`src/rtl/apb_evt_slave.sv`:
```
// APB completer for the event-to-APB master: three event data registers, saturating hit
// counters, programmable wait states and pslverr signalling for decode/protocol errors.
module apb_evt_slave #(
  parameter int unsigned WAIT_CYCLES = 1,
  parameter int unsigned CNT_W       = 16
) (
  input  logic             clk,
  input  logic             rst,
  input  logic             psel_i,
  input  logic             penable_i,
  input  logic [31:0]      paddr_i,
  input  logic             pwrite_i,
  input  logic [31:0]      pwdata_i,
  output logic [31:0]      prdata_o,
  output logic             pready_o,
  output logic             pslverr_o,
  output logic [31:0]      data_a_o,
  output logic [31:0]      data_b_o,
  output logic [31:0]      data_c_o,
  output logic [CNT_W-1:0] cnt_a_o,
  output logic [CNT_W-1:0] cnt_b_o,
  output logic [CNT_W-1:0] cnt_c_o,
  output logic [7:0]       err_cnt_o
);

  localparam logic [31:0] AddrDataA = 32'h1000_1000;
  localparam logic [31:0] AddrCntA  = 32'h1000_1004;
  localparam logic [31:0] AddrDataB = 32'h2000_2000;
  localparam logic [31:0] AddrCntB  = 32'h2000_2004;
  localparam logic [31:0] AddrDataC = 32'h3000_3000;
  localparam logic [31:0] AddrCntC  = 32'h3000_3004;

  typedef enum logic {StIdle, StAccess} state_e;

  state_e                 state_q, state_d;
  logic [3:0]             wcnt_q, wcnt_d;
  logic [2:0][31:0]       data_q;
  logic [2:0][CNT_W-1:0]  cnt_q;
  logic [7:0]             err_q;

  logic [2:0]  hit_data, hit_cnt;
  logic        dec_err;
  logic [31:0] rd_mux;
  logic        wr_en, err_inc;

  assign hit_data = {paddr_i == AddrDataC, paddr_i == AddrDataB, paddr_i == AddrDataA};
  assign hit_cnt  = {paddr_i == AddrCntC, paddr_i == AddrCntB, paddr_i == AddrCntA};
  assign dec_err  = !(|hit_data || |hit_cnt) || (pwrite_i && |hit_cnt);

  always_comb begin
    rd_mux = '0;
    for (int i = 0; i < 3; i++) begin
      if (hit_data[i]) rd_mux = data_q[i];
      if (hit_cnt[i])  rd_mux = 32'(cnt_q[i]);
    end
  end

  always_comb begin
    state_d   = state_q;
    wcnt_d    = wcnt_q;
    pready_o  = 1'b1;
    pslverr_o = 1'b0;
    prdata_o  = '0;
    wr_en     = 1'b0;
    err_inc   = 1'b0;
    // Outputs are forced to their idle values while reset is held.
    if (rst) begin
      unique case (state_q)
        StIdle: begin
          if (psel_i && !penable_i) begin
            state_d = StAccess;
            wcnt_d  = 4'(WAIT_CYCLES);
          end else if (psel_i && penable_i) begin
            pslverr_o = 1'b1;
            err_inc   = 1'b1;
          end
        end
        StAccess: begin
          pready_o = (wcnt_q == 4'd0);
          if (wcnt_q != 4'd0) wcnt_d = wcnt_q - 4'd1;
          if (!psel_i) begin
            state_d = StIdle;
            wcnt_d  = '0;
          end else if (penable_i && wcnt_q == 4'd0) begin
            state_d = StIdle;
            if (dec_err) begin
              pslverr_o = 1'b1;
              err_inc   = 1'b1;
            end else begin
              wr_en    = pwrite_i;
              prdata_o = pwrite_i ? 32'd0 : rd_mux;
            end
          end
        end
        default: state_d = StIdle;
      endcase
    end
  end

  always_ff @(posedge clk or negedge rst) begin
    if (!rst) begin
      state_q <= StIdle;
      wcnt_q  <= '0;
    end else begin
      state_q <= state_d;
      wcnt_q  <= wcnt_d;
    end
  end

  always_ff @(posedge clk or negedge rst) begin
    if (!rst) begin
      data_q <= '0;
      cnt_q  <= '0;
      err_q  <= '0;
    end else begin
      for (int i = 0; i < 3; i++) begin
        if (wr_en && hit_data[i]) begin
          data_q[i] <= pwdata_i;
          if (cnt_q[i] != {CNT_W{1'b1}}) cnt_q[i] <= cnt_q[i] + CNT_W'(1);
        end
      end
      if (err_inc && err_q != 8'hFF) err_q <= err_q + 8'd1;
    end
  end

  assign data_a_o  = data_q[0];
  assign data_b_o  = data_q[1];
  assign data_c_o  = data_q[2];
  assign cnt_a_o   = cnt_q[0];
  assign cnt_b_o   = cnt_q[1];
  assign cnt_c_o   = cnt_q[2];
  assign err_cnt_o = err_q;

endmodule

```
`config.mk`:
```
export PLATFORM = asap7
export DESIGN_NAME = apb_evt_slave
export DESIGN_NICKNAME = d
export VERILOG_FILES = /design/src/rtl/apb_evt_slave.sv
export SDC_FILE = /design/constraint.sdc
export NUM_CORES = 1
export LEC_CHECK = 0
export BUFFER_PORTS_ARGS = -buffer_cell BUFx2_ASAP7_75t_R
export CORE_MARGIN = 1
export CORE_UTILIZATION = 55
export CORNER = BC
export DETAILED_ROUTE_END_ITERATION = 6
export PLACE_DENSITY_LB_ADDON = 0.05
export SETUP_SLACK_MARGIN = 10.0
export SLEW_MARGIN = 20
export SYNTH_ARGS = -nofsm -noshare
export SYNTH_HDL_FRONTEND = slang
export SYNTH_SLANG_ARGS = --single-unit
```
`constraint.sdc`:
```
# times in ps, capacitances in fF
create_clock -name clk -period 390 [get_ports clk]
set_input_delay 78 -clock clk [delete_from_list [all_inputs] [get_ports clk]]
set_output_delay 78 -clock clk [all_outputs]
set_load 2 [all_outputs]
```
[After elaboration in Yosys (flattened, before gate mapping)]
Cells that the tools add are included.
Word-level totals
  flip-flop bits (word level): 157
  output and inout bits: 186
Operators by class
  add/sub/neg operators: 5
  equality and inequality tests: 12
  muxes and demuxes: 34
  bitwise operators: 1
  reduce and logical (&&, ||, !) cells: 20
Operator list (count)
  32-bit two-way mux: 12
  32-bit by 30-bit equality test with 1-bit output, second input constant: 4
  32-bit by 29-bit equality test with 1-bit output, second input constant: 2
  16-bit by 1-bit adder with 16-bit output, second input constant: 3
  16-bit != test, second input constant: 3
  1-bit two-way mux: 16
  4-bit two-way mux: 3
  8-bit by 1-bit adder with 8-bit output, second input constant: 1
  1-bit logical AND: 8
  8-bit != test, second input constant: 1
  4-bit case mux with 2 select lines: 1
  2-bit AND reduction: 3
  3-bit OR reduction: 2
  4-bit zero test: 1
  1-bit case mux with 2 select lines: 2
  4-bit nonzero test: 1
  4-bit by 1-bit subtractor with 4-bit output, second input constant: 1
  3-bit by 2-bit != test with 1-bit output, second input constant: 1
  3-bit AND reduction: 1
  1-bit zero test: 2
  1-bit logical OR: 2
  2-bit != test, second input constant: 1
  1-bit NOT: 1

[Depth between registers and ports, before layout]
Gate-level depths: netlist (run 1).
  word-level depth: 13
  mapped depth: 11
  mapped depth without buffers: 7

[Worst setup path before layout (run 1)]
OpenSTA, ideal clock, no wires.
  kind: in2out
  from: input paddr_i[9]
  to: output prdata_o[2]
  arrival: 298.5 ps
  path slack: 13.5 ps
  stages on the path: 10
  buffers on the path: 3
  cells stage by stage: OR4x1 -> OR5x2 -> OR2x2 -> AO21x1 -> BUFx3 -> OR2x2 -> BUFx3 -> BUFx4f -> AO21x1 -> OAI22x1
On the way
  longest elaborated chain between the ends: 13
  elaborated cells between the ends (all ways): 24
  classes of those cells: eq/ne (6); mux (12); reduce/logical (6)
Ends and longest elaborated chain
  start: declaration: RTL line 11  | input logic [31:0] paddr_i,
  32-bit by 29-bit equality test with 1-bit output: RTL line 46  | assign hit_data = {paddr_i == AddrDataC, paddr_i == AddrDataB, paddr_i == AddrDataA};
  32-bit two-way mux: RTL line 53  | if (hit_data[i]) rd_mux = data_q[i];
  32-bit two-way mux: RTL line 54  | if (hit_cnt[i]) rd_mux = 32'(cnt_q[i]);
  32-bit two-way mux: RTL line 53
  32-bit two-way mux: RTL line 54
  32-bit two-way mux: RTL line 53
  32-bit two-way mux: RTL line 54
  32-bit two-way mux: RTL line 91  | prdata_o = pwrite_i ? 32'd0 : rd_mux;
  32-bit two-way mux (*): RTL line 86  | if (dec_err) begin
  32-bit two-way mux (*): RTL line 84  | end else if (penable_i && wcnt_q == 4'd0) begin
  32-bit two-way mux (*): RTL line 81  | if (!psel_i) begin
  32-bit two-way mux (*): RTL line 68  | unique case (state_q)
  32-bit two-way mux (*): RTL line 67  | if (rst) begin
  end: declaration: RTL line 14  | output logic [31:0] prdata_o,
Every way passes the cells marked *; elsewhere a longest branch is shown, timed or not.

[Worst setup path in the final report (run 1)]
  from: input paddr_i[10]
  to: output prdata_o[13]
Same word-level chain as after synthesis.

==> results of run 1 <==
[cell families after synthesis]
logic type / Yosys count / share of synthesized area (%)
xor+xnor: 38 / 4.798
other cells: 1 / 0.03379
simple gates: 278 / 20.32
buf+inv: 218 / 8.909
flops: 157 / 45.97
compound gates: 223 / 19.97
[through the flow]
stage	hold slack, ps	total power [W]	setup WS (ps)
finish	28.69	0.001226	7.638
global route	26.50	0.001255	6.344
CTS	28.34	0.001227	8.781
detailed placement	40.15	0.0006924	0.6988
global placement	40.12	0.0006913	1.443
floorplan	38.12	0.0006318	13.52
[flip-flops by register name, summed over array words and instances, names as in the netlist]
name,cells
data_a_o,32
data_b_o,32
data_c_o,32
cnt_a_o,16
cnt_b_o,16
cnt_c_o,16
err_cnt_o,8
wcnt_q,4
state_q,1
[worst paths after layout]
path	slack, ps	cells past startpoint	endpoint	startpoint
setup / recovery	8	9	prdata_o[13]	paddr_i[10]
hold / removal	29	2	data_c_o[17]	pwdata_i[17]
setup reg to reg	121	7	cnt_a_o[13]	wcnt_q[0]
hold reg to reg	40	1	cnt_b_o[15]	cnt_b_o[15]
max in group asynchronous	207	3	data_c_o[0]	rst
min in group asynchronous	39	2	data_c_o[25]	rst
[cells in the mapped netlist, drive strengths merged]
cell	count
INV	167
DFFASRHQN	157
OA21	111
NAND2	108
BUF	51
XNOR2	38
NOR2	29
OR2	29
OR4	29
AO21	28
OR3	28
OA222	21
OAI21	18
OR5	18
AND2	14
OA22	13
AND3	9
NOR3	7
OA211	7
AND4	5
OA33	5
OAI22	5
AOI21	4
AOI22	4
AO32	3
AOI211	2
NAND3	2
AO211	1
AO221	1
TIEHI	1
[critical path, stage by stage]
cell and delay [ps]:
BUFx6f_ASAP7_75t_R 9, OR4x1_ASAP7_75t_R 30, OR5x2_ASAP7_75t_R 44, OR4x1_ASAP7_75t_R 37
BUFx6f_ASAP7_75t_R 22, OA21x2_ASAP7_75t_R 22, OR4x1_ASAP7_75t_R 31, OAI21x1_ASAP7_75t_R 7
BUFx2_ASAP7_75t_R 17
[per-layer routing]
layer | track usage [%] | vias to the layer above
M4 | 4.709 | 176
M6 | 0 | 0
M3 | 25.72 | 933
M7 | 0 | -
M2 | 29.23 | 5654
M1 | - | 3721
M5 | 4.564 | 0
[cell type report]
| type | instances | area (um^2) |
|---|---|---|
| multi-input combinational | 539 | 58.50 |
| clock buffer | 19 | 3.514 |
| tie | 157 | 6.867 |
| tap | 112 | 3.266 |
| inverter | 167 | 7.319 |
| timing repair buffer | 299 | 23.52 |
| fill | 1290 | 66.43 |
| clock inverter | 13 | 2.143 |
| sequential | 157 | 59.52 |
[report_power, final]
group	total, W	leakage, nW	internal [W]	switching, W
Combinational	0.000153	85.9	0.0000664	0.0000867
Clock	0.000541	4.32	0.000273	0.000268
Sequential	0.000531	19.3	0.000511	0.0000207
[what timing repair did]
action | 4_1_cts | 5_1_grt
setup buffers | 3 | 9
pin swaps | 9 | 6
gates cloned | 1 | 0
resized for setup | 2 | 15
endpoints found under the setup margin | 31 | 30
==> impl_results.html, run 1 <==
<table>
<tr><th>Metric</th><th>Value</th></tr>
<tr><th colspan="2">Logic synthesis</th></tr>
<tr><td>Sequential cell area fraction in the yosys report</td><td>45.97%</td></tr>
<tr><td>Yosys warning total</td><td>1</td></tr>
<tr><td>Flip-flop and latch count after synthesis</td><td>157</td></tr>
<tr><td>Synth Cell Area</td><td>129.5 um^2</td></tr>
<tr><td>Largest cells by area after synthesis</td><td>DFFASRHQNx1_ASAP7_75t_R (46%), OA21x2_ASAP7_75t_R (8.8%), NAND2x1_ASAP7_75t_R (7.2%), INVx1_ASAP7_75t_R (5.6%), XNOR2x2_ASAP7_75t_R (3.7%)</td></tr>
<tr><td>Mapped Avg Cell Area</td><td>0.1415 um^2</td></tr>
<tr><td>Synth cell types</td><td>39</td></tr>
<tr><td>Cell type with the highest aggregate area in the netlist</td><td>DFFASRHQNx1_ASAP7_75t_R</td></tr>
<tr><td>Cell count after synthesis</td><td>915</td></tr>
<tr><td>Proportion of netlist area held by the largest area contributor</td><td>45.97%</td></tr>
<tr><th colspan="2">Layout</th></tr>
<tr><td>Antenna Diode Count</td><td>0</td></tr>
<tr><td>Final cell area excluding filler cells</td><td>164.6 um^2</td></tr>
<tr><td>Commonest non-fill, non-tap cells in the layout</td><td>BUFx2_ASAP7_75t_R (249), INVx1_ASAP7_75t_R (166), DFFASRHQNx1_ASAP7_75t_R (157), TIEHIx1_ASAP7_75t_R (157), OA21x2_ASAP7_75t_R (111)</td></tr>
<tr><td>Synthesis-to-finish area growth</td><td>27.18%</td></tr>
<tr><td>Fraction of final layout cells sized beyond drive strength 1</td><td>42.19%</td></tr>
<tr><td>Final core utilization</td><td>71.25%</td></tr>
<tr><td>Most frequent standard cell in the layout excluding fill and tap cells</td><td>BUFx2_ASAP7_75t_R</td></tr>
<tr><td>Non-filler cells in the finished layout</td><td>1463</td></tr>
<tr><td>Net total in the final layout</td><td>1407</td></tr>
<tr><th colspan="2">Global routing</th></tr>
<tr><td>Largest net degree at the start of global routing</td><td>61</td></tr>
<tr><td>Number of global-route vias before repair</td><td>9455</td></tr>
<tr><td>Overflow left after global routing</td><td>0</td></tr>
<tr><td>Total global-route track usage</td><td>13.00%</td></tr>
<tr><td>First-pass GRT wire length</td><td>4.969 mm</td></tr>
<tr><th colspan="2">Worst hold path</th></tr>
<tr><td>Hold Path Class</td><td>in -&gt; reg</td></tr>
<tr><th colspan="2">Place</th></tr>
<tr><td>Port buffer count</td><td>254</td></tr>
<tr><td>Placer congestion estimate</td><td>0.5980</td></tr>
<tr><td>Placed cells</td><td>1418</td></tr>
<tr><td>Total half-perimeter wirelength after legalization and detailed placement</td><td>2.544 mm</td></tr>
<tr><td>Placed Instance Area</td><td>157.4 um^2</td></tr>
<tr><th colspan="2">Run status</th></tr>
<tr><td>Status</td><td>finished clean</td></tr>
<tr><th colspan="2">STA</th></tr>
<tr><td>Crit path time final</td><td>382.4 ps</td></tr>
<tr><td>RSZ-0062 raised after global routing</td><td>yes</td></tr>
<tr><td>Final worst path period share</td><td>98.04%</td></tr>
<tr><td>Number of pins exceeding their max-slew limit in the final report</td><td>0</td></tr>
<tr><td>Worst slew margin</td><td>46.31%</td></tr>
<tr><td>Final setup viols</td><td>0</td></tr>
<tr><td>FMAX</td><td>2615 MHz</td></tr>
<tr><td>Actual transition at the worst max-transition pin</td><td>171.8 ps</td></tr>
<tr><td>Post-Route Setup TNS</td><td>0 ps</td></tr>
<tr><td>Worst clock skew</td><td>3.969 ps</td></tr>
<tr><td>Hold violation total from the final report</td><td>0</td></tr>
<tr><th colspan="2">Route</th></tr>
<tr><td>M2 WL</td><td>1.082 mm</td></tr>
<tr><td>DRC</td><td>0</td></tr>
<tr><td>Detailed-route wire length</td><td>3.290 mm</td></tr>
<tr><td>Average detailed-routed wire length per instance</td><td>2.249 um</td></tr>
<tr><td>Total iterations of the first detailed-routing run</td><td>4</td></tr>
<tr><td>Drt first-iter violations</td><td>281</td></tr>
<tr><td>DR top layer</td><td>M5</td></tr>
<tr><td>M3 Routed Length</td><td>1.594 mm</td></tr>
<tr><td>Count of nets left with antenna violations after detail routing</td><td>0</td></tr>
<tr><td>Vias</td><td>10484</td></tr>
<tr><td>WL M4</td><td>448 um</td></tr>
<tr><td>Avg Vias per Cell</td><td>7.166</td></tr>
<tr><th colspan="2">CTS</th></tr>
<tr><td>Number of buffers created by CTS</td><td>17</td></tr>
<tr><td>Worst-skew pair later-pin latency</td><td>63 ps</td></tr>
<tr><td>Maximum root-to-sink buffer count</td><td>2</td></tr>
<tr><td>Clock slew seen by the registers of the worst setup and hold paths</td><td>16 ps</td></tr>
<tr><td>Number of levels in the clock H-tree</td><td>4</td></tr>
<tr><td>TritonCTS clock tree</td><td>done</td></tr>
<tr><td>Clock tree root driver cell</td><td>BUFx4_ASAP7_75t_R</td></tr>
<tr><td># clock sinks</td><td>157</td></tr>
<tr><td>Quantity of hold-fixing buffers added after cts</td><td>0</td></tr>
<tr><th colspan="2">Run</th></tr>
<tr><td>Max-cap check violation count</td><td>0</td></tr>
<tr><th colspan="2">Setup path</th></tr>
<tr><td>Crit path capture type</td><td>output pin</td></tr>
<tr><td>Kind of start point of the critical path</td><td>input pin</td></tr>
<tr><td>Critical path class</td><td>in -&gt; out</td></tr>
<tr><td>Worst Path Required</td><td>312 ps</td></tr>
<tr><td>Critical path arrival</td><td>304 ps</td></tr>
<tr><td>Worst-path fanout max</td><td>19</td></tr>
<tr><th colspan="2">Floorplan</th></tr>
<tr><td>Die span in y</td><td>17.34 um</td></tr>
<tr><td>Width of the die</td><td>17.34 um</td></tr>
<tr><td>Effective utilization at floorplan</td><td>56.03%</td></tr>
<tr><td>Cell row count</td><td>56</td></tr>
<tr><td>Number of top-level pins</td><td>255</td></tr>
<tr><td>Core area</td><td>231.1 um^2</td></tr>
<tr><td>Area enclosed by the die boundary</td><td>300.7 um^2</td></tr>
<tr><th colspan="2">Pwr</th></tr>
<tr><td>Worst supply voltage drop on vdd</td><td>0.004096 V</td></tr>
<tr><td>Total leakage power</td><td>109.5 nW</td></tr>
<tr><td>Power density normalized to cell area</td><td>7446 mW/mm^2</td></tr>
</table>
Note: power is estimated with default switching activity, not from simulation.
==> run 2: changes to the inputs <==
--- a/config.mk
+++ b/config.mk
@@ -6,6 +6,7 @@
 export NUM_CORES = 1
 export LEC_CHECK = 0
 export BUFFER_PORTS_ARGS = -buffer_cell BUFx2_ASAP7_75t_R
+export CORE_ASPECT_RATIO = 0.8
 export CORE_MARGIN = 1
 export CORE_UTILIZATION = 55
 export CORNER = BC
==> impl_results.html, run 2 (same netlist as run 1, synthesis figures left out) <==
<table>
<tr><th>Metric</th><th>Value</th></tr>
<tr><th colspan="2">Route</th></tr>
<tr><td>Count of nets left with antenna violations after detail routing</td><td>0</td></tr>
<tr><td>M3 Routed Length</td><td>1.473 mm</td></tr>
<tr><td>Drt first-iter violations</td><td>333</td></tr>
<tr><td>DRC</td><td>0</td></tr>
<tr><td>WL M4</td><td>525 um</td></tr>
<tr><td>Vias</td><td>10558</td></tr>
<tr><td>Avg Vias per Cell</td><td>7.266</td></tr>
<tr><td>Total iterations of the first detailed-routing run</td><td>5</td></tr>
<tr><td>Detailed-route wire length</td><td>3.356 mm</td></tr>
<tr><td>M2 WL</td><td>1.174 mm</td></tr>
<tr><td>Average detailed-routed wire length per instance</td><td>2.310 um</td></tr>
<tr><th colspan="2">Layout</th></tr>
<tr><td>Commonest non-fill, non-tap cells in the layout</td><td>BUFx2_ASAP7_75t_R (246), INVx1_ASAP7_75t_R (167), DFFASRHQNx1_ASAP7_75t_R (157), TIEHIx1_ASAP7_75t_R (157), OA21x2_ASAP7_75t_R (111)</td></tr>
<tr><td>Total of fill cells in the finished design</td><td>1316</td></tr>
<tr><td>Fraction of final layout cells sized beyond drive strength 1</td><td>42.42%</td></tr>
<tr><td>Combined area of the multi-input logic cells</td><td>58.99 um^2</td></tr>
<tr><td>Net total in the final layout</td><td>1409</td></tr>
<tr><td>Antenna Diode Count</td><td>0</td></tr>
<tr><td>Most frequent standard cell in the layout excluding fill and tap cells</td><td>BUFx2_ASAP7_75t_R</td></tr>
<tr><td>Final core utilization</td><td>71.66%</td></tr>
<tr><td>Synthesis-to-finish area growth</td><td>27.92%</td></tr>
<tr><td>Area taken by flip-flops and latches</td><td>59.52 um^2</td></tr>
<tr><th colspan="2">Global routing</th></tr>
<tr><td>First-pass GRT wire length</td><td>4.982 mm</td></tr>
<tr><td>Number of global-route vias before repair</td><td>9220</td></tr>
<tr><td>Total global-route track usage</td><td>13.35%</td></tr>
<tr><td>Overflow left after global routing</td><td>0</td></tr>
<tr><td>Largest net degree at the start of global routing</td><td>65</td></tr>
<tr><th colspan="2">CTS</th></tr>
<tr><td>Clock slew seen by the registers of the worst setup and hold paths</td><td>15 ps</td></tr>
<tr><td>TritonCTS clock tree</td><td>done</td></tr>
<tr><td># clock sinks</td><td>157</td></tr>
<tr><td>Maximum root-to-sink buffer count</td><td>2</td></tr>
<tr><td>Number of buffers created by CTS</td><td>17</td></tr>
<tr><td>Number of levels in the clock H-tree</td><td>4</td></tr>
<tr><td>Clock tree root driver cell</td><td>BUFx4_ASAP7_75t_R</td></tr>
<tr><td>Worst-skew pair later-pin latency</td><td>65 ps</td></tr>
<tr><th colspan="2">Pwr</th></tr>
<tr><td>Power, Total</td><td>0.001256 W</td></tr>
<tr><td>Switching portion of total power</td><td>30.61%</td></tr>
<tr><td>Reported net switching power</td><td>0.0003844 W</td></tr>
<tr><td>Sequential share of power</td><td>42.3%</td></tr>
<tr><td>Total leakage power</td><td>110.3 nW</td></tr>
<tr><td>Combinational cell fraction of total power</td><td>12.2%</td></tr>
<tr><td>Worst supply voltage drop on vdd</td><td>0.003078 V</td></tr>
<tr><td>Cell-internal power</td><td>0.0008711 W</td></tr>
<tr><td>Share of total power in the clock network</td><td>45.5%</td></tr>
<tr><td>Power density normalized to cell area</td><td>7582 mW/mm^2</td></tr>
<tr><th colspan="2">Worst hold path</th></tr>
<tr><td>Hold Path Class</td><td>in -&gt; reg</td></tr>
<tr><th colspan="2">STA</th></tr>
<tr><td>FMAX</td><td>2623 MHz</td></tr>
<tr><td>Crit path time final</td><td>381.2 ps</td></tr>
<tr><td>Number of pins exceeding their max-slew limit in the final report</td><td>0</td></tr>
<tr><td>Final setup viols</td><td>0</td></tr>
<tr><td>Actual transition at the worst max-transition pin</td><td>142.3 ps</td></tr>
<tr><td>RSZ-0062 raised after global routing</td><td>yes</td></tr>
<tr><td>Hold violation total from the final report</td><td>0</td></tr>
<tr><td>Final worst path period share</td><td>97.74%</td></tr>
<tr><td>Worst clock skew</td><td>5.921 ps</td></tr>
<tr><td>Worst slew margin</td><td>55.53%</td></tr>
<tr><th colspan="2">Setup path</th></tr>
<tr><td>Critical path arrival</td><td>303 ps</td></tr>
<tr><td>Kind of start point of the critical path</td><td>input pin</td></tr>
<tr><td>Biggest cell delay along the critical path</td><td>47 ps</td></tr>
<tr><td>Worst-path fanout max</td><td>8</td></tr>
<tr><td>CP max stage cell</td><td>OR5x2_ASAP7_75t_R</td></tr>
<tr><td>Cell seen most often among critical-path stages</td><td>OR4x1_ASAP7_75t_R</td></tr>
<tr><td>Worst-path cell chain</td><td>BUFx6f -&gt; OR4x1 -&gt; OR5x2 -&gt; OR4x1 -&gt; OA21x2 -&gt; OA211x2 -&gt; OR4x1 -&gt; OAI21x1 -&gt; BUFx3</td></tr>
<tr><td>Worst Path Required</td><td>312 ps</td></tr>
<tr><td>Crit path capture type</td><td>output pin</td></tr>
<tr><td>Critical path class</td><td>in -&gt; out</td></tr>
<tr><th colspan="2">Floorplan</th></tr>
<tr><td>Effective utilization at floorplan</td><td>56.02%</td></tr>
<tr><td>Width of the die</td><td>19.15 um</td></tr>
<tr><td>Die span in y</td><td>15.72 um</td></tr>
<tr><td>Core area</td><td>231.1 um^2</td></tr>
<tr><td>Area enclosed by the die boundary</td><td>301.1 um^2</td></tr>
<tr><td>Number of top-level pins</td><td>255</td></tr>
<tr><td>Cell row count</td><td>50</td></tr>
<tr><th colspan="2">Run status</th></tr>
<tr><td>Status</td><td>finished clean</td></tr>
<tr><th colspan="2">Place</th></tr>
<tr><td>Placer congestion estimate</td><td>0.6069</td></tr>
<tr><td>Port buffer count</td><td>254</td></tr>
<tr><td>Total half-perimeter wirelength after legalization and detailed placement</td><td>2.624 mm</td></tr>
<tr><th colspan="2">Run</th></tr>
<tr><td>Max-cap check violation count</td><td>0</td></tr>
</table>
==> run 2: worst paths after layout <==
kind | from | endpoint | slack, ps | cells after the start
setup / recovery | paddr_i[10] | prdata_o[13] | 9 | 9
hold / removal | pwdata_i[8] | data_a_o[8] | 30 | 2
setup reg to reg | wcnt_q[3] | cnt_b_o[4] | 105 | 8
hold reg to reg | cnt_b_o[15] | cnt_b_o[15] | 41 | 1
max in group asynchronous | rst | data_a_o[15] | 222 | 3
min in group asynchronous | rst | data_c_o[19] | 35 | 2
==> run 2: final cells by class <==
class	count	area share, %
inverters	167	4.411
clock inverters	13	1.629
flip-flops and latches	157	35.94
tie cells	157	4.147
repair buffers	301	14.25
clock buffers	19	2.245
multi-input cells	539	35.62
well taps	100	1.761
==> run 2: per-layer routing <==
layer / global-route usage [%] / vias to the layer above / part of all wire, %
M7: 0 / - / 0
M6: 0 / 0 / 0
M5: 4.534 / 0 / 5.5
M4: 4.271 / 171 / 16
M3: 23.83 / 959 / 44
M2: 33.65 / 5705 / 35
M1: - / 3723 / -
==> run 2: worst max-delay path: cells and delay by family <==
kind | cells | cell delay, ps
and+or+nand+nor | 4 | 143
AOI/OAI and AO/OA | 3 | 54
buffers and inverters | 2 | 25
==> run 2: what timing repair did <==
item,4_1_cts,5_1_grt
gates resized for setup,6,23
setup endpoints to repair,32,32
setup buffers,3,4
hold buffers,0,0
pin swaps,7,13
==> run 2: power by group through the flow <==
stage / Clock [W] / Combinational (W) / Sequential, W
final: 0.000571 / 0.000154 / 0.000531
after floorplan: 0 / 0.0000920 / 0.000540
after detailed placement: 0 / 0.000146 / 0.000546
after CTS: 0.000574 / 0.000153 / 0.000531
after global routing: 0.000594 / 0.000162 / 0.000532
after global placement: 0 / 0.000146 / 0.000545
==> run 2: per-stage QoR <==
stage | cell area (um^2) | std cells | worst slack (ps) | TNS, ps | hold slack (ps)
3_3_place_gp | 157.5 | 1414 | -1.534 | -1.534 | 39.13
6_report | 165.6 | 1453 | 8.824 | 0 | 29.78
4_1_cts | 164.5 | 1449 | 9.112 | 0 | 28.22
3_5_place_dp | 157.5 | 1414 | -2.690 | -3.319 | 41.11
2_1_floorplan | 136.3 | 1071 | 13.52 | 0 | 38.12
5_1_grt | 165.6 | 1453 | 3.595 | 0 | 26.90
==> run 3: changes to the inputs <==
--- a/config.mk
+++ b/config.mk
@@ -5,10 +5,11 @@
 export SDC_FILE = /design/constraint.sdc
 export NUM_CORES = 1
 export LEC_CHECK = 0
+export ABC_AREA = 1
 export BUFFER_PORTS_ARGS = -buffer_cell BUFx2_ASAP7_75t_R
 export CORE_ASPECT_RATIO = 0.8
 export CORE_MARGIN = 1
-export CORE_UTILIZATION = 55
+export CORE_UTILIZATION = 61
 export CORNER = BC
 export DETAILED_ROUTE_END_ITERATION = 6
 export PLACE_DENSITY_LB_ADDON = 0.05
==> constraint.sdc (replaced) <==
# times in ps, capacitances in fF
create_clock -name clk -period 470 [get_ports clk]
set_input_delay 94 -clock clk [delete_from_list [all_inputs] [get_ports clk]]
set_output_delay 94 -clock clk [all_outputs]
set_load 2 [all_outputs]
==> impl_results.html, run 3 <==
<table>
<tr><th>Metric</th><th>Value</th></tr>
<tr><th colspan="2">Logic synthesis</th></tr>
<tr><td>Most frequently used cell type in the post-synthesis netlist</td><td>INVx1_ASAP7_75t_R</td></tr>
<tr><td>Cell type with the highest aggregate area in the netlist</td><td>DFFASRHQNx1_ASAP7_75t_R</td></tr>
<tr><td>Mapped Avg Cell Area</td><td>0.1283 um^2</td></tr>
<tr><td>Proportion of netlist area held by the largest area contributor</td><td>39.56%</td></tr>
<tr><td>Commonest register cell after synthesis</td><td>DFFASRHQNx1_ASAP7_75t_R</td></tr>
<tr><td>Synth Cell Area</td><td>150.5 um^2</td></tr>
<tr><td>Cell count after synthesis</td><td>1173</td></tr>
<tr><td>Largest cells by area after synthesis</td><td>DFFASRHQNx1_ASAP7_75t_R (40%), NOR2x1_ASAP7_75t_R (12%), AO21x1_ASAP7_75t_R (8.6%), INVx1_ASAP7_75t_R (6.4%), XOR2x2_ASAP7_75t_R (4.5%)</td></tr>
<tr><td>Yosys warning total</td><td>1</td></tr>
<tr><td>Share of async-settable or async-resettable flops after synthesis</td><td>100.0%</td></tr>
<tr><td>Sequential cell area fraction in the yosys report</td><td>39.56%</td></tr>
<tr><td>Flip-flop and latch count after synthesis</td><td>157</td></tr>
<tr><td>Synth cell types</td><td>31</td></tr>
<tr><td>Most instantiated cells after synthesis</td><td>INVx1_ASAP7_75t_R (219), NOR2x1_ASAP7_75t_R (213), DFFASRHQNx1_ASAP7_75t_R (157)</td></tr>
<tr><th colspan="2">STA</th></tr>
<tr><td>Final setup viols</td><td>0</td></tr>
<tr><td>Worst Hold Slack</td><td>37.49 ps</td></tr>
<tr><td>Worst clock skew</td><td>4.473 ps</td></tr>
<tr><td>Least setup slack across all paths after layout</td><td>30.84 ps</td></tr>
<tr><td>Worst slew margin</td><td>53.57%</td></tr>
<tr><td>FMAX</td><td>2277 MHz</td></tr>
<tr><td>Post-Route Setup TNS</td><td>0 ps</td></tr>
<tr><td>Actual transition at the worst max-transition pin</td><td>148.6 ps</td></tr>
<tr><td>Hold violation total from the final report</td><td>0</td></tr>
<tr><td>Crit path time final</td><td>439.2 ps</td></tr>
<tr><td>Number of pins exceeding their max-slew limit in the final report</td><td>0</td></tr>
<tr><td>Final worst path period share</td><td>93.44%</td></tr>
<tr><td>RSZ-0062 raised after global routing</td><td>no</td></tr>
<tr><th colspan="2">CTS</th></tr>
<tr><td>Worst-skew pair later-pin latency</td><td>64 ps</td></tr>
<tr><td>Number of resized instances in the post-cts repair step</td><td>0</td></tr>
<tr><td>Number of buffers created by CTS</td><td>17</td></tr>
<tr><td>Clock tree root driver cell</td><td>BUFx4_ASAP7_75t_R</td></tr>
<tr><td>TritonCTS clock tree</td><td>done</td></tr>
<tr><td>Clock slew seen by the registers of the worst setup and hold paths</td><td>13 ps</td></tr>
<tr><td>Maximum root-to-sink buffer count</td><td>2</td></tr>
<tr><td># clock sinks</td><td>157</td></tr>
<tr><td>Postcts setup bufs</td><td>0</td></tr>
<tr><td>Number of levels in the clock H-tree</td><td>4</td></tr>
<tr><td>Quantity of hold-fixing buffers added after cts</td><td>0</td></tr>
<tr><th colspan="2">Route</th></tr>
<tr><td>M2 WL</td><td>1.240 mm</td></tr>
<tr><td>WL M4</td><td>581 um</td></tr>
<tr><td>Drt first-iter violations</td><td>326</td></tr>
<tr><td>Avg Vias per Cell</td><td>7.021</td></tr>
<tr><td>M3 Routed Length</td><td>1.672 mm</td></tr>
<tr><td>Detailed-route wire length</td><td>3.669 mm</td></tr>
<tr><td>Total iterations of the first detailed-routing run</td><td>4</td></tr>
<tr><td>Vias</td><td>11865</td></tr>
<tr><td>DRC</td><td>0</td></tr>
<tr><td>Average detailed-routed wire length per instance</td><td>2.171 um</td></tr>
<tr><td>Count of nets left with antenna violations after detail routing</td><td>0</td></tr>
<tr><th colspan="2">Layout</th></tr>
<tr><td>Commonest non-fill, non-tap cells in the layout</td><td>BUFx2_ASAP7_75t_R (254), INVx1_ASAP7_75t_R (219), NOR2x1_ASAP7_75t_R (213)</td></tr>
<tr><td>Most frequent standard cell in the layout excluding fill and tap cells</td><td>BUFx2_ASAP7_75t_R</td></tr>
<tr><td>Total of fill cells in the finished design</td><td>1373</td></tr>
<tr><td>Synthesis-to-finish area growth</td><td>21.08%</td></tr>
<tr><td>Antenna Diode Count</td><td>0</td></tr>
<tr><td>Net total in the final layout</td><td>1644</td></tr>
<tr><td>Fraction of final layout cells sized beyond drive strength 1</td><td>26.45%</td></tr>
<tr><th colspan="2">Setup path</th></tr>
<tr><td>Crit path capture type</td><td>output pin</td></tr>
<tr><td>Critical path class</td><td>in -&gt; out</td></tr>
<tr><td>Worst Path Required</td><td>376 ps</td></tr>
<tr><td>Kind of start point of the critical path</td><td>input pin</td></tr>
<tr><td>Worst-path fanout max</td><td>16</td></tr>
<tr><td>Critical path arrival</td><td>345 ps</td></tr>
<tr><td>Worst-case reg-to-reg path depth</td><td>8</td></tr>
<tr><th colspan="2">Run status</th></tr>
<tr><td>Status</td><td>finished clean</td></tr>
<tr><th colspan="2">Place</th></tr>
<tr><td>Total half-perimeter wirelength after legalization and detailed placement</td><td>2.849 mm</td></tr>
<tr><td>Post-Place Setup Slack</td><td>35.63 ps</td></tr>
<tr><td>Port buffer count</td><td>254</td></tr>
<tr><td>Placer congestion estimate</td><td>0.5860</td></tr>
<tr><th colspan="2">Pwr</th></tr>
<tr><td>Power density normalized to cell area</td><td>4911 mW/mm^2</td></tr>
<tr><td>Total leakage power</td><td>101.4 nW</td></tr>
<tr><td>Worst supply voltage drop on vdd</td><td>0.003363 V</td></tr>
<tr><th colspan="2">Global routing</th></tr>
<tr><td>First-pass GRT wire length</td><td>5.620 mm</td></tr>
<tr><td>Largest net degree at the start of global routing</td><td>108</td></tr>
<tr><td>Number of global-route vias before repair</td><td>10711</td></tr>
<tr><td>Overflow left after global routing</td><td>0</td></tr>
<tr><td>Total global-route track usage</td><td>14.16%</td></tr>
<tr><th colspan="2">Floorplan</th></tr>
<tr><td>Effective utilization at floorplan</td><td>62.45%</td></tr>
<tr><td>Area enclosed by the die boundary</td><td>313.8 um^2</td></tr>
<tr><td>Cell row count</td><td>51</td></tr>
<tr><td>Die span in y</td><td>16.05 um</td></tr>
<tr><td>Core area</td><td>240.9 um^2</td></tr>
<tr><td>Width of the die</td><td>19.56 um</td></tr>
<tr><td>Number of top-level pins</td><td>255</td></tr>
<tr><th colspan="2">Run</th></tr>
<tr><td>Max-cap check violation count</td><td>0</td></tr>
<tr><th colspan="2">Worst hold path</th></tr>
<tr><td>Depth of the worst hold-timing path</td><td>1</td></tr>
<tr><td>Hold Path Class</td><td>reg -&gt; reg</td></tr>
</table>
==> run 3: logic make-up after synthesis <==
family	synth area share (%)
simple gates	24.92
buf+inv	9.623
xor+xnor	4.797
other cells	0.02907
flops	39.56
compound gates	21.08
==> run 3: layout make-up <==
class	count	area, um^2	area share [%]
inverter	227	10.05	5.515
timing repair buffer	279	21.18	11.63
multi-input combinational	736	76.56	42.03
sequential	157	59.52	32.67
clock buffer	21	4.024	2.209
clock inverter	11	0.9914	0.5443
tap	102	2.974	1.633
tie	157	6.867	3.770
==> run 3: where the power goes <==
| part | internal [W] | switching, W | total (W) |
|---|---|---|---|
| clock network | 0.000252 | 0.000213 | 0.000465 |
| registers | 0.000300 | 0.00000950 | 0.000309 |
| logic | 0.0000483 | 0.0000720 | 0.000120 |
| total | 0.000600 | 0.000295 | 0.000895 |
==> run 3: critical path: stages <==
cell	delay [ps]
BUFx2_ASAP7_75t_R	11
NOR2x1_ASAP7_75t_R	14
NAND2x1_ASAP7_75t_R	16
NOR2x1_ASAP7_75t_R	13
NAND3x1_ASAP7_75t_R	21
NOR2x1_ASAP7_75t_R	35
INVx1_ASAP7_75t_R	59
OA21x2_ASAP7_75t_R	31
NAND2x1_ASAP7_75t_R	8
NAND2x1_ASAP7_75t_R	10
AOI21x1_ASAP7_75t_R	9
BUFx2_ASAP7_75t_R	19
==> run 3: stage by stage <==
step / cells / utilization, % / total power (W) / area [um^2]
4_1_cts: 1689 / 75.48 / 0.0008943 / 181.8
6_report: 1690 / 75.61 / 0.0008945 / 182.2
3_5_place_dp: 1657 / 73.40 / 0.0004354 / 176.8
2_1_floorplan: 1329 / - / 0.0003948 / 157.3
5_1_grt: 1690 / 75.61 / 0.0009156 / 182.2
3_3_place_gp: 1657 / 73.40 / 0.0004338 / 176.8
==> run 3: worst paths after layout <==
check / slack [ps] / endpoint / startpoint
max: 31 / prdata_o[11] / paddr_i[30]
min: 37 / wcnt_q[3] / wcnt_q[3]
max reg2reg: 133 / cnt_a_o[0] / cnt_a_o[2]
min reg2reg: 37 / wcnt_q[3] / wcnt_q[3]
max in group asynchronous: 326 / data_c_o[17] / rst
min in group asynchronous: 51 / cnt_c_o[14] / rst
==> run 3: per-layer routing <==
| metal | share of wire [%] | GRT usage [%] | vias up |
|---|---|---|---|
| M1 | - | - | 4336 |
| M2 | 34 | 33.95 | 6293 |
| M3 | 46 | 26.53 | 1035 |
| M4 | 16 | 5.229 | 201 |
| M5 | 4.7 | 4.348 | 0 |
| M6 | 0 | 0 | 0 |
| M7 | 0 | 0 | - |
